### config.mk
export PLATFORM = asap7
export DESIGN_NAME = ftoi_pipe
export DESIGN_NICKNAME = d
export VERILOG_FILES = /design/src/rtl/fpu_pkg.sv /design/src/rtl/ftoi_align.sv /design/src/rtl/ftoi_pipe.sv
export SDC_FILE = /design/constraint.sdc
export NUM_CORES = 1
export LEC_CHECK = 0
export ABC_AREA = 0
export BUFFER_PORTS_ARGS = -buffer_cell BUFx2_ASAP7_75t_R
export CAP_MARGIN = 40
export CORE_UTILIZATION = 50
export CORNER = TC
export CTS_BUF_LIST = BUFx4_ASAP7_75t_R BUFx8_ASAP7_75t_R BUFx16f_ASAP7_75t_R
export CTS_CLUSTER_DIAMETER = 40
export DETAILED_ROUTE_END_ITERATION = 6
export PLACE_DENSITY = 0.71
export SLEW_MARGIN = 40
export SYNTH_ARGS = -nofsm -noshare
export SYNTH_HDL_FRONTEND = slang
export SYNTH_SLANG_ARGS = --single-unit
### constraint.sdc
# times in ps, capacitances in fF
create_clock -name clk -period 1040 [get_ports clk]
set_input_delay 156 -clock clk [delete_from_list [all_inputs] [get_ports clk]]
set_output_delay 156 -clock clk [all_outputs]
set_load 1 [all_outputs]
### src/rtl/fpu_pkg.sv
// fpu_pkg: constants and types shared by the float/int conversion datapath.
//   EXP_BIAS / EXP_MAX     binary32 exponent bias and all-ones exponent
//   INT32_MAX / INT32_MIN  saturation values for signed 32-bit results
//   EXP_HALF / EXP_SAT     exponent of 0.5 and of 2^31 (conversion range edges)
//   ftoi_class             operand class computed before the stage-1 registers
package fpu_pkg;
   localparam int          EXP_BIAS  = 127;
   localparam int          EXP_MAX   = 255;
   localparam logic [31:0] INT32_MAX = 32'h7FFF_FFFF;
   localparam logic [31:0] INT32_MIN = 32'h8000_0000;

   // Below EXP_HALF the magnitude is < 0.5 and rounds to 0.
   // At or above EXP_SAT the magnitude is >= 2^31 and does not fit.
   localparam logic [7:0]  EXP_HALF  = 8'(EXP_BIAS - 1);
   localparam logic [7:0]  EXP_SAT   = 8'(EXP_BIAS + 31);
   localparam logic [7:0]  EXP_ONES  = 8'(EXP_MAX);

   typedef enum logic [2:0] {
      ZERO      = 3'd0,
      NORM      = 3'd1,
      SAT_POS   = 3'd2,
      SAT_NEG   = 3'd3,
      EXACT_MIN = 3'd4
   } ftoi_class;
endpackage

### src/rtl/ftoi_align.sv
// ftoi_align: combinational front end of the float-to-int converter.
// Classifies the binary32 operand and right-aligns its significand so the
// integer part lands in bit 0 upward.
//   x          in   binary32 operand {sign, exp[7:0], frac[22:0]}
//   cls        out  operand class
//   mag_trunc  out  integer part of |x| (valid for NORM, else 0)
//   guard      out  first bit below the integer point (valid for NORM, else 0)
module ftoi_align
   import fpu_pkg::*;
(
   input  logic [31:0] x,
   output ftoi_class   cls,
   output logic [30:0] mag_trunc,
   output logic        guard
);

   logic        sign;
   logic [7:0]  expo;
   logic [22:0] frac;
   logic [31:0] a_val;
   logic [5:0]  sh;
   logic [4:0]  guard_idx;

   assign sign  = x[31];
   assign expo  = x[30:23];
   assign frac  = x[22:0];

   // Significand placed so that bit 31 is the hidden one; a shift of
   // (158 - e) then leaves the integer part in the low bits.
   assign a_val     = {1'b1, frac, 8'b0};
   assign sh        = 6'(EXP_SAT - expo);
   assign guard_idx = 5'(sh - 6'd1);

   always_comb begin
      cls       = ZERO;
      mag_trunc = '0;
      guard     = 1'b0;
      if (expo < EXP_HALF) begin
         cls = ZERO;
      end else if (expo == EXP_ONES) begin
         // NaN always saturates positive; Inf follows its sign.
         cls = ((frac != '0) || !sign) ? SAT_POS : SAT_NEG;
      end else if (expo >= EXP_SAT) begin
         // -2^31 is the only value at or beyond 2^31 that still fits.
         if (sign && (expo == EXP_SAT) && (frac == '0))
            cls = EXACT_MIN;
         else
            cls = sign ? SAT_NEG : SAT_POS;
      end else begin
         cls = NORM;
         // sh is 1..32; a shift by 32 clears the value, leaving the hidden
         // one as the guard bit (0.5 <= |x| < 1 rounds to 1).
         mag_trunc = 31'(a_val >> sh);
         guard     = a_val[guard_idx];
      end
   end

endmodule

### src/rtl/ftoi_pipe.sv
// ftoi_pipe: two-stage binary32 -> signed int32 converter, rounding to
// nearest with ties away from zero, saturating out-of-range inputs.
//   clk        in   clock
//   rstn       in   asynchronous active-low reset
//   in_valid   in   x carries a conversion request
//   in_ready   out  x is accepted this cycle
//   x          in   binary32 operand
//   out_valid  out  y/ovf hold a result
//   out_ready  in   consumer takes y this cycle
//   y          out  signed integer result
//   ovf        out  result saturated (out of range, Inf or NaN)
module ftoi_pipe
   import fpu_pkg::*;
(
   input  logic        clk,
   input  logic        rstn,
   input  logic        in_valid,
   output logic        in_ready,
   input  logic [31:0] x,
   output logic        out_valid,
   input  logic        out_ready,
   output logic [31:0] y,
   output logic        ovf
);

   ftoi_class   align_cls;
   logic [30:0] align_mag;
   logic        align_guard;

   ftoi_align u_align (
      .x         (x),
      .cls       (align_cls),
      .mag_trunc (align_mag),
      .guard     (align_guard)
   );

   logic        s1_valid_q, s1_valid_d;
   logic        s1_sign_q,  s1_sign_d;
   ftoi_class   s1_cls_q,   s1_cls_d;
   logic [30:0] s1_mag_q,   s1_mag_d;
   logic        s1_guard_q, s1_guard_d;
   logic        out_valid_q, out_valid_d;
   logic [31:0] y_q, y_d;
   logic        ovf_q, ovf_d;

   logic        s2_load;
   logic [31:0] rounded;

   // Stage 1 can take a new operand unless both stages are full and the
   // consumer is stalling.
   assign in_ready = !s1_valid_q || !out_valid_q || out_ready;
   assign s2_load  = s1_valid_q && (!out_valid_q || out_ready);
   // Cannot carry out of bit 30: the largest truncated magnitude has a zero guard.
   assign rounded  = {1'b0, s1_mag_q} + {31'b0, s1_guard_q};

   always_comb begin
      s1_valid_d  = s1_valid_q;
      s1_sign_d   = s1_sign_q;
      s1_cls_d    = s1_cls_q;
      s1_mag_d    = s1_mag_q;
      s1_guard_d  = s1_guard_q;
      out_valid_d = out_valid_q;
      y_d         = y_q;
      ovf_d       = ovf_q;

      if (in_ready) begin
         s1_valid_d = in_valid;
         // Data registers only move on a real transfer.
         if (in_valid) begin
            s1_sign_d  = x[31];
            s1_cls_d   = align_cls;
            s1_mag_d   = align_mag;
            s1_guard_d = align_guard;
         end
      end

      if (s2_load) begin
         out_valid_d = 1'b1;
         case (s1_cls_q)
            NORM: begin
               y_d   = s1_sign_q ? (~rounded + 32'd1) : rounded;
               ovf_d = 1'b0;
            end
            SAT_POS: begin
               y_d   = INT32_MAX;
               ovf_d = 1'b1;
            end
            SAT_NEG: begin
               y_d   = INT32_MIN;
               ovf_d = 1'b1;
            end
            EXACT_MIN: begin
               y_d   = INT32_MIN;
               ovf_d = 1'b0;
            end
            default: begin
               y_d   = '0;
               ovf_d = 1'b0;
            end
         endcase
      end else if (out_ready) begin
         out_valid_d = 1'b0;
      end
   end

   always_ff @(posedge clk or negedge rstn) begin
      if (!rstn) begin
         s1_valid_q  <= 1'b0;
         s1_sign_q   <= 1'b0;
         s1_cls_q    <= ZERO;
         s1_mag_q    <= '0;
         s1_guard_q  <= 1'b0;
         out_valid_q <= 1'b0;
         y_q         <= '0;
         ovf_q       <= 1'b0;
      end else begin
         s1_valid_q  <= s1_valid_d;
         s1_sign_q   <= s1_sign_d;
         s1_cls_q    <= s1_cls_d;
         s1_mag_q    <= s1_mag_d;
         s1_guard_q  <= s1_guard_d;
         out_valid_q <= out_valid_d;
         y_q         <= y_d;
         ovf_q       <= ovf_d;
      end
   end

   assign out_valid = out_valid_q;
   assign y         = y_q;
   assign ovf       = ovf_q;

endmodule
==> run summary, run 1 <==
Pwr Total: 0.000271 W
Clock Skews: 4.34 ps
Placed Area: 107 µm²
Fin crit share: 51.8%
Post-synthesis cell area: 99.4 µm²
Startpoint Class: flip-flop
Internal power: 0.000169 W
Die Area: 259 µm²
PD cells: 2490 nW/µm²
Post-DR vias/cell: 7.49
First-pass GRT wire length: 3.22 mm
CTS resizes: 0
Post-route ant nets: 0
Post-DP HPWL: 1.60 mm
Leakage power: 80.1 nW
Switching Share: 37.7%
Worst-margin pin slew: 172 ps
Worst slew margin: 46.4%
Post-synthesis sequential area ratio: 27.1%
Final Cell Area: 109 µm²
Fin nets: 950
Postcts setup bufs: 0
Most common flop cell mapped by yosys: DFFASRHQNx1
GRT Total Usage: 9.24%
Clock transition at the registers of the reported paths: 24 ps
Largest net degree at the start of global routing: 56
P_sw: 0.000102 W
Required @ worst endpoint: 1085 ps
Hold Vio Cnt, Final: 0
Final-report setup violation count: 0
Placed Instances: 1003
DRC: 0
Clock sinks: 71
TritonCTS clock tree: done
Status: finished clean
Port Buffers: 70
Largest family of logic cells by synthesized area: compound AO/OA/AOI/OAI gates
Fmax: 1.86 GHz
Post-synthesis simple-gate area fraction: 25.4%
Xor/xnor share of the synthesized area: 5.82%
Sequential power share: 30.6%
Vias in the first global route: 6714
Post-CTS Hold Buffers: 0
Post-synthesis async set-or-reset flop share: 100%
Tmin final: 539 ps
Cells on worst reg2reg path: 8
Hold path depth: 1
Drt first pass iters: 6
GRT overflow: 0
H-tree levels: 3
# IOs: 71
Area grow syn2layout: 9.57%
Clock latency at the later pin of the worst-skew pair: 63 ps
GPL Wtd Cong: 0.580
MaxCap Viol Count: 0
Clock Tree Buf Depth: 2
Synthesized-area fraction occupied by adder cells: 0.132%
Clock power share: 20.8%
Die Y: 16.1 µm
Via count: 7645
Max-slew violation count: 0
Avg Cell Area, Syn: 0.122 µm²
Unrepaired setup endpoints after global routing: false
Setup TNS: 0 ps
Post-synth cell types: 39
Post-synthesis compound-gate area fraction: 32.8%
Hold Crit Class: flip-flop to flip-flop
Starting Density: 51.4%
DR WL/cell: 1.95 µm
CTS Buf Count: 9
Syn. warnings: 1
Finished Core Util: 56.4%
Fin cells: 1021
Share of layout cells above drive strength 1: 35.5%
Final Routed Wirelength: 2.00 mm
Peak supply drop: 0.702 mV
Core ar.: 193 µm²
Die width: 16.1 µm
Inserted Diodes: 0
Worst Path Arrival: 584 ps
Row count: 51
Crit path kind: flip-flop to flip-flop
Combinational share of power: 48.5%
Root Driver: BUFx4
Gate Count Post-Synth: 817
Register bit total from synthesis: 71
Critical-path maximum fanout: 16
Worst setup EP type: flip-flop
Starting DRT DRC Count: 181
worst max-delay path: stages, from the launching register on:
cell and delay, ps:
DFFASRHQNx1 95, OR5x1 87, OR3x1 86, OR4x1 72, OR3x1 44, NAND2x1 18
AND4x1 37, AND5x1 44, OA31x2 28
cell families after synthesis:
logic type               Yosys count
adder cells (fa/ha/maj)            1
AND/OR/NAND/NOR                  273
other                              1
AO/OA/AOI/OAI                    287
buffers and inverters            148
XOR/XNOR                          36
flip-flops                        71
per-layer routing:
| metal | track usage [%] | routed length [µm] | vias up |
|---|---|---|---|
| M4 | 1.54 | 151 | 38 |
| M2 | 21.8 | 789 | 4200 |
| M3 | 19.0 | 1010 | 361 |
| M6 | 0 | 0 | 0 |
| M1 | - | - | 3044 |
| M7 | 0 | 0 | - |
| M5 | 2.49 | 41 | 2 |
synthesized netlist by cell type, types with 4 or more instances:
master       count  area [µm²]
AND2x2          51        4.46
AND3x1          30        2.62
AND4x1          14        1.43
AND5x1           5       0.583
AO21x1          89        7.79
AO221x1          4       0.583
AO22x1          14        1.84
AO31x2           4       0.933
AO32x1          10        1.17
AOI21x1         18        2.10
AOI22x1          4       0.583
BUFx2           54        3.94
BUFx6f           5       0.729
DFFASRHQNx1     71        26.9
INVx1           87        3.81
NAND2x1         36        3.15
NOR2x1          20        1.75
NOR3x1           4       0.642
OA211x2         42        4.90
OA21x2          53        5.41
OA222x2          4       0.700
OA22x2           4       0.583
OA31x2           4       0.875
OAI21x1         16        1.87
OAI22x1         16        2.33
OR2x2           33        2.89
OR3x1           48        4.20
OR4x1           19        1.94
OR5x1            9        1.05
XNOR2x2         28        4.49
XOR2x2           7        1.12
sequential cells by signal (all words and copies together) (netlist names):
name	cells
ovf	1
s1_mag_q	31
s1_cls_q	3
s1_guard_q	1
y	32
s1_valid_q	1
out_valid	1
s1_sign_q	1
area by class of cell:
class	instances	area, µm²
well taps	102	2.97
tie cells	71	3.11
repair buffers	77	6.53
multi-input cells	597	63.8
clock inverters	4	0.335
inverters	87	3.82
flip-flops and latches	71	26.9
fillers	1116	84.4
clock buffers	12	1.44
path summary, 6_finish.rpt:
kind                                         from                     to  slack [ps]
min                             y[24]$_DFFE_PN0P_      y[24]$_DFFE_PN0P_          56
max reg2reg                s1_guard_q$_DFFE_PN0P_      y[29]$_DFFE_PN0P_         501
max in group asynchronous                    rstn       y[5]$_DFFE_PN0P_         866
max                        s1_guard_q$_DFFE_PN0P_      y[29]$_DFFE_PN0P_         501
min in group asynchronous                    rstn  out_valid$_DFFE_PN0P_         105
min reg2reg                     y[24]$_DFFE_PN0P_      y[24]$_DFFE_PN0P_          56
power by group through the flow:
stage / combinational (W) / sequential, W / clock, W
3_5_place_dp: 0.000131 / 0.0000851 / 0
2_1_floorplan: 0.000110 / 0.0000832 / 0
5_1_grt: 0.000139 / 0.0000839 / 0.0000594
4_1_cts: 0.000131 / 0.0000832 / 0.0000571
6_report: 0.000132 / 0.0000831 / 0.0000565
3_3_place_gp: 0.000130 / 0.0000849 / 0
per-stage QoR:
| step | setup slack (ps) | hold slack (ps) |
|---|---|---|
| 2_1_floorplan | 586 | 55.2 |
| 3_3_place_gp | 445 | 57.0 |
| 3_5_place_dp | 441 | 57.4 |
| 4_1_cts | 504 | 56.7 |
| 5_1_grt | 487 | 58.9 |
| 6_report | 501 | 56.4 |
cell usage in the layout (no fill, tap or decap), types with 5 or more instances in the layout:
cell         synthesis  routed
OA21x2              53      53
OR5x1                9       9
OAI21x1             16      16
AND4x1              14      14
XNOR2x2             28      28
AO21x1              89      89
AND3x1              30      30
OR2x2               33      33
TIEHIx1              1      71
AOI21x1             18      18
BUFx2               54      70
BUFx4                0       9
INVx1               87      86
NOR2x1              20      20
OR3x1               48      48
OR4x1               19      19
AO22x1              14      14
AND2x2              51      51
XOR2x2               7       7
DFFASRHQNx1         71      71
OA211x2             42      42
AO32x1              10      10
AND5x1               5       5
NAND2x1             36      36
OAI22x1             16      16
No activity file was read; power rests on OpenSTA's default activity.
==> run 2, diff against run 1 <==
==> constraint.sdc (replaced) <==
# times in ps, capacitances in fF
create_clock -name clk -period 530 [get_ports clk]
set_input_delay 79.5 -clock clk [delete_from_list [all_inputs] [get_ports clk]]
set_output_delay 79.5 -clock clk [all_outputs]
set_load 1 [all_outputs]
==> run 2 against run 1 <==
Compared with the run above: utilization decreased by 0.20 points; die area unchanged; sequential power increased by 97%; cell area decreased by 0.36%; register-to-register slack got worse by 450 ps; critical path depth unchanged; maximum frequency increased by 12%.
==> run summary, run 2 (synthesized netlist as in run 1, its figures left out) <==
Startpoint Class: flip-flop
Core ar.: 193 µm² (unchanged)
Area grow syn2layout: 9.18%
DR WL/cell: 1.99 µm (+2.0%)
Share of layout cells above drive strength 1: 35.9% (+0.45 points)
M3 routed WL: 1.06 mm (+4.3%)
Drt first pass iters: 4 (-2)
Starting DRT DRC Count: 175 (-3.3%)
Via count: 7714 (+0.90%)
TritonCTS clock tree: done
Worst slew margin: 45.3% (-1.0 points)
Final-report setup violation count: 0 (unchanged)
Max-slew violation count: 0 (unchanged)
Slowest cell on the critical path: DFFASRHQNx1
Inserted Diodes: 0 (unchanged)
Fmax: 2.07 GHz (+12%)
CTS Buf Count: 9 (unchanged)
Crit path kind: flip-flop to flip-flop
Crit-path leading delay family: simple AND/OR/NAND/NOR gates
Layout filler cell count: 1107 (-0.81%)
Most frequent cells in the layout: 89 x AO21x1, 87 x INVx1, 71 x DFFASRHQNx1, 71 x TIEHIx1, 70 x BUFx2
Starting Density: 51.4% (unchanged)
Critical-path maximum fanout: 16 (unchanged)
Buffer and inverter count on the worst path: 0 (unchanged)
Row count: 51 (unchanged)
Peak supply drop: 1.33 mV (+89%)
Largest register FFs: 32 (unchanged)
Hold Crit Class: input port to flip-flop
Clock latency at the later pin of the worst-skew pair: 64 ps (about the same)
Vias in the first global route: 6946 (+3.5%)
Post-route ant nets: 0 (unchanged)
Final Routed Wirelength: 2.05 mm (+2.8%)
Postcts setup bufs: 0 (unchanged)
Final Cell Area: 109 µm² (-0.36%)
Register area: 26.9 µm² (unchanged)
DR WL M4: 156 µm (+3.3%)
# IOs: 71 (unchanged)
First-pass GRT wire length: 3.37 mm (+4.6%)
GRT Total Usage: 9.62% (+0.37 points)
Die Y: 16.1 µm (unchanged)
Worst-margin pin slew: 175 ps (+3.24 ps)
Tmin final: 483 ps (-56.3 ps)
Fin nets: 958 (+0.84%)
Port Buffers: 70 (unchanged)
Hold Vio Cnt, Final: 0 (unchanged)
Required @ worst endpoint: 590 ps (-495 ps)
PD cells: 4770 nW/µm² (+91%)
M2 Routed Length: 794 µm (+0.63%)
Post-DR vias/cell: 7.50 (+0.12%)
DRC: 0 (unchanged)
Placed Area: 107 µm² (+0.38%)
Largest net degree at the start of global routing: 42 (-25%)
Clock transition at the registers of the reported paths: 24 ps (about the same)
Status: finished clean
Die width: 16.1 µm (unchanged)
Worst Path Arrival: 543 ps (-42 ps)
GPL Wtd Cong: 0.587 (+1.2%)
Setup TNS: 0 ps (unchanged)
Die Area: 259 µm² (unchanged)
Slowest stage delay, CP: 90 ps (-5 ps)
Worst setup EP type: flip-flop
Leakage power: 79.6 nW (-0.57%)
Multi-input combinational cell area: 63.8 µm² (unchanged)
Clock Skews: 4.62 ps (+0.279 ps)
GRT overflow: 0 (unchanged)
Crit-path cells: OR5x1, NOR3x1, AND3x1, OA222x2, AND4x1, AOI21x1, OR3x1, AO221x1
Unrepaired setup endpoints after global routing: false
CTS resizes: 0 (unchanged)
Clock sinks: 71 (unchanged)
Post-DP HPWL: 1.66 mm (+3.6%)
Root Driver: BUFx4
Fin crit share: 91.1% (+39 points)
MaxCap Viol Count: 0 (unchanged)
Clock Tree Buf Depth: 2 (unchanged)
H-tree levels: 3 (unchanged)
Most common cell after layout, fill and taps aside: AO21x1
Post-CTS Hold Buffers: 0 (unchanged)
## run 2: changes by cell type in the layout (fill, tap and decap cells not counted)
cell	change
BUFx12	-2
BUFx16f	-2
BUFx3	+12
BUFx4	+1
BUFx8	-3
INVx1	+1
INVx2	+2
INVx3	-1
## run 2: metrics by stage
| step | worst slack, ps | power (W) | hold slack, ps | cells | utilization [%] |
|---|---|---|---|---|---|
| floorplan | 84.8 | 0.000378 | 55.2 | 887 | - |
| global placement | 61.8 | 0.000424 | 56.9 | 1012 | 55.3 |
| detailed placement | 54.3 | 0.000426 | 57.4 | 1013 | 55.4 |
| CTS | 52.7 | 0.000520 | 22.2 | 1029 | 56.2 |
| global route | 36.2 | 0.000538 | 21.9 | 1029 | 56.2 |
| finish | 47.4 | 0.000517 | 24.9 | 1029 | 56.2 |
## run 2: power by group
part | internal, W | switching (W)
Sequential | 0.000147 | 0.0000171
Clock | 0.0000380 | 0.0000574
Combinational | 0.000131 | 0.000127
Total | 0.000316 | 0.000201
## run 2: worst paths after layout
check	startpoint	endpoint	slack (ps)	cells after the start
setup / recovery	s1_guard_q$_DFFE_PN0P_	y[31]$_DFFE_PN0P_	47	8
hold / removal	out_ready	out_valid$_DFFE_PN0P_	25	2
setup reg to reg	s1_guard_q$_DFFE_PN0P_	y[31]$_DFFE_PN0P_	47	8
hold reg to reg	y[24]$_DFFE_PN0P_	y[24]$_DFFE_PN0P_	57	1
max in group asynchronous	rstn	s1_mag_q[10]$_DFFE_PN0P_	374	2
min in group asynchronous	rstn	s1_valid_q$_DFFE_PN0P_	30	1
## run 2: final cells by class
cell class	instances	share of cell area [%]
multi-input combinational	597	58.8
sequential	71	24.8
timing repair buffer	85	5.96
inverter	87	3.51
tie	71	2.86
tap	102	2.74
clock buffer	10	0.940
clock inverter	6	0.403
## run 2: per-layer routing
metal | part of all wire (%) | GRT usage [%] | vias to the layer above
M7 | 0 | 0 | -
M6 | 0 | 0 | 0
M5 | 2.0 | 1.94 | 0
M4 | 7.6 | 2.03 | 37
M3 | 52 | 20.6 | 400
M2 | 39 | 21.9 | 4216
M1 | - | - | 3061
==> run 3, diff against run 2 <==
--- a/config.mk
+++ b/config.mk
@@ -8,6 +8,8 @@
 export ABC_AREA = 0
 export BUFFER_PORTS_ARGS = -buffer_cell BUFx2_ASAP7_75t_R
 export CAP_MARGIN = 40
+export CORE_ASPECT_RATIO = 1.1
+export CORE_MARGIN = 1
 export CORE_UTILIZATION = 50
 export CORNER = TC
 export CTS_BUF_LIST = BUFx4_ASAP7_75t_R BUFx8_ASAP7_75t_R BUFx16f_ASAP7_75t_R
==> run 3 against run 2 <==
Compared with the run above: sequential power about the same; cell count grew 0.87%; register-to-register slack better by 9 ps; power grew 1.6%; flip-flop and latch count unchanged; via count fell by 0.18%; global-route usage is essentially flat; first-iteration DRC count shrank 0.57%; largest power group unchanged; highest routed layer unchanged.
==> run summary, run 3 (synthesized netlist as in run 1, its figures left out) <==
Reg2reg end: y[28]$_DFFE_PN0P_
Hold endpoint: out_valid$_DFFE_PN0P_
Layout filler cell count: 1135 (+2.5%)
CTS Buf Count: 9 (unchanged)
Via count: 7700 (-0.18%)
Status: finished clean
Starting Density: 50.9% (-0.51 points)
MaxCap Viol Count: 0 (unchanged)
Clock Tree Buf Depth: 2 (unchanged)
Die width: 15.4 µm (-4.1%)
Largest net degree at the start of global routing: 37 (-12%)
Switching Share: 38.5% (-0.42 points)
P_sw: 0.000202 W (+0.52%)
Inserted Diodes: 0 (unchanged)
Die Area: 259 µm² (about the same)
Share of layout cells above drive strength 1: 36.1% (+0.21 points)
DR WL/cell: 1.98 µm (-0.72%)
Die Y: 16.8 µm (+4.3%)
Worst setup EP type: flip-flop
Critical-path maximum fanout: 16 (unchanged)
Area grow syn2layout: 9.87%
Postcts setup bufs: 0 (unchanged)
Internal power: 0.000323 W (+2.3%)
Max-slew violation count: 0 (unchanged)
Hold path start: out_ready
Hold path depth: 2 (unchanged)
Peak supply drop: 1.35 mV (+1.3%)
Tmin final: 473 ps (-9.14 ps)
# IOs: 71 (unchanged)
Clock transition at the registers of the reported paths: 25 ps (about the same)
GPL Wtd Cong: 0.573 (-2.3%)
GRT overflow: 0 (unchanged)
Startpoint Class: flip-flop
Fin nets: 961 (+0.31%)
Clock power share: 19.6% (+1.2 points)
Most frequent cells in the layout: 89 x AO21x1, 87 x INVx1, 71 x DFFASRHQNx1, 71 x TIEHIx1, 70 x BUFx2
Worst Path Arrival: 521 ps (-22 ps)
Most common cell after layout, fill and taps aside: AO21x1
Multi-input combinational cell area: 63.8 µm² (unchanged)
Starting DRT DRC Count: 174 (-0.57%)
Required @ worst endpoint: 577 ps (-13 ps)
Sequential power share: 30.9% (-0.9 points)
TritonCTS clock tree: done
CTS resizes: 0 (unchanged)
Hold Vio Cnt, Final: 0 (unchanged)
Row count: 54 (+5.9%)
Vias in the first global route: 6791 (-2.2%)
Core ar.: 195 µm² (+1.0%)
Root Driver: BUFx4
DRC: 0 (unchanged)
Clock sinks: 71 (unchanged)
Cells on worst reg2reg path: 8 (unchanged)
Leakage power: 80.4 nW (+0.97%)
Post-DP HPWL: 1.66 mm (+0.31%)
Final Routed Wirelength: 2.05 mm (+0.15%)
Post-CTS Hold Buffers: 0 (unchanged)
Port Buffers: 70 (unchanged)
First-pass GRT wire length: 3.35 mm (-0.51%)
Register area: 26.9 µm² (unchanged)
Finished Core Util: 56.0% (-0.20 points)
RR Startpoint: s1_mag_q[3]$_DFFE_PN0P_
R2r setup slk: 57 ps (+9 ps)
GRT Total Usage: 9.61% (-0.012 points)
Drt first pass iters: 4 (unchanged)
Post-DR vias/cell: 7.42 (-1.0%)
Hold Crit Class: input port to flip-flop
H-tree levels: 3 (unchanged)
Worst-margin pin slew: 170 ps (-4.39 ps)
Setup TNS: 0 ps (unchanged)
Clock latency at the later pin of the worst-skew pair: 64 ps (about the same)
Final-report setup violation count: 0 (unchanged)
Largest register FFs: 32 (unchanged)
Clock Skews: 5.26 ps (+0.646 ps)
Unrepaired setup endpoints after global routing: false
Fmax: 2.11 GHz (+1.9%)
Worst slew margin: 46.7% (+1.4 points)
Post-route ant nets: 0 (unchanged)
Crit path kind: flip-flop to flip-flop
Fin crit share: 89.3% (-1.7 points)
Combinational share of power: 49.5% (-0.3 points)
PD cells: 4810 nW/µm² (+0.98%)
run 3: power by group through the flow:
| stage | combinational [W] | clock [W] | sequential (W) |
|---|---|---|---|
| floorplan | 0.000215 | 0 | 0.000163 |
| global route | 0.000274 | 0.000107 | 0.000164 |
| global placement | 0.000257 | 0 | 0.000167 |
| detailed placement | 0.000261 | 0 | 0.000166 |
| finish | 0.000260 | 0.000103 | 0.000162 |
| CTS | 0.000261 | 0.000103 | 0.000163 |
run 3: how the worst max path moves through the flow:
stage / slack (ps) / startpoint / to
floorplan: 85 / s1_mag_q[1]$_DFFE_PN0P_ / y[29]$_DFFE_PN0P_
global placement: 71 / s1_mag_q[3]$_DFFE_PN0P_ / y[31]$_DFFE_PN0P_
detailed placement: 65 / s1_mag_q[3]$_DFFE_PN0P_ / y[28]$_DFFE_PN0P_
CTS: 60 / s1_mag_q[3]$_DFFE_PN0P_ / y[28]$_DFFE_PN0P_
global route: 44 / s1_mag_q[3]$_DFFE_PN0P_ / y[29]$_DFFE_PN0P_
finish: 57 / s1_mag_q[3]$_DFFE_PN0P_ / y[28]$_DFFE_PN0P_
run 3: worst max-delay path: stages (launching register included):
cell	delay, ps
DFFASRHQNx1	79
OR5x1	85
NOR3x1	79
AND3x1	45
OA222x2	46
AND3x1	32
AO21x1	24
AND5x1	42
OR3x1	18
run 3: area by class of cell:
class | instances | area share, %
Sequential cell | 71 | 24.6
Tap cell | 108 | 2.88
Timing Repair Buffer | 88 | 6.27
Inverter | 87 | 3.48
Clock inverter | 5 | 0.360
Multi-Input combinational cell | 597 | 58.4
Tie cell | 71 | 2.84
Clock buffer | 11 | 1.09
run 3: stage by stage:
step	setup slack, ps	total power, W	std cells	hold WS (ps)	area, µm²
floorplan	84.8	0.000378	887	55.2	102
global placement	71.3	0.000424	1019	57.2	107
detailed placement	64.8	0.000427	1022	57.5	108
CTS	60.3	0.000527	1038	24.3	109
global route	43.6	0.000546	1038	22.1	109
finish	56.5	0.000526	1038	25.9	109
run 3: layer usage:
metal	share of wire, %	up-vias	track usage (%)	routed length, µm
M4	6.2	36	1.57	127
M1	-	3066	-	-
M3	53	334	20.8	1100
M2	39	4264	22.1	797
M6	0	0	0	0
M5	1.6	0	1.87	32
M7	0	-	0	0
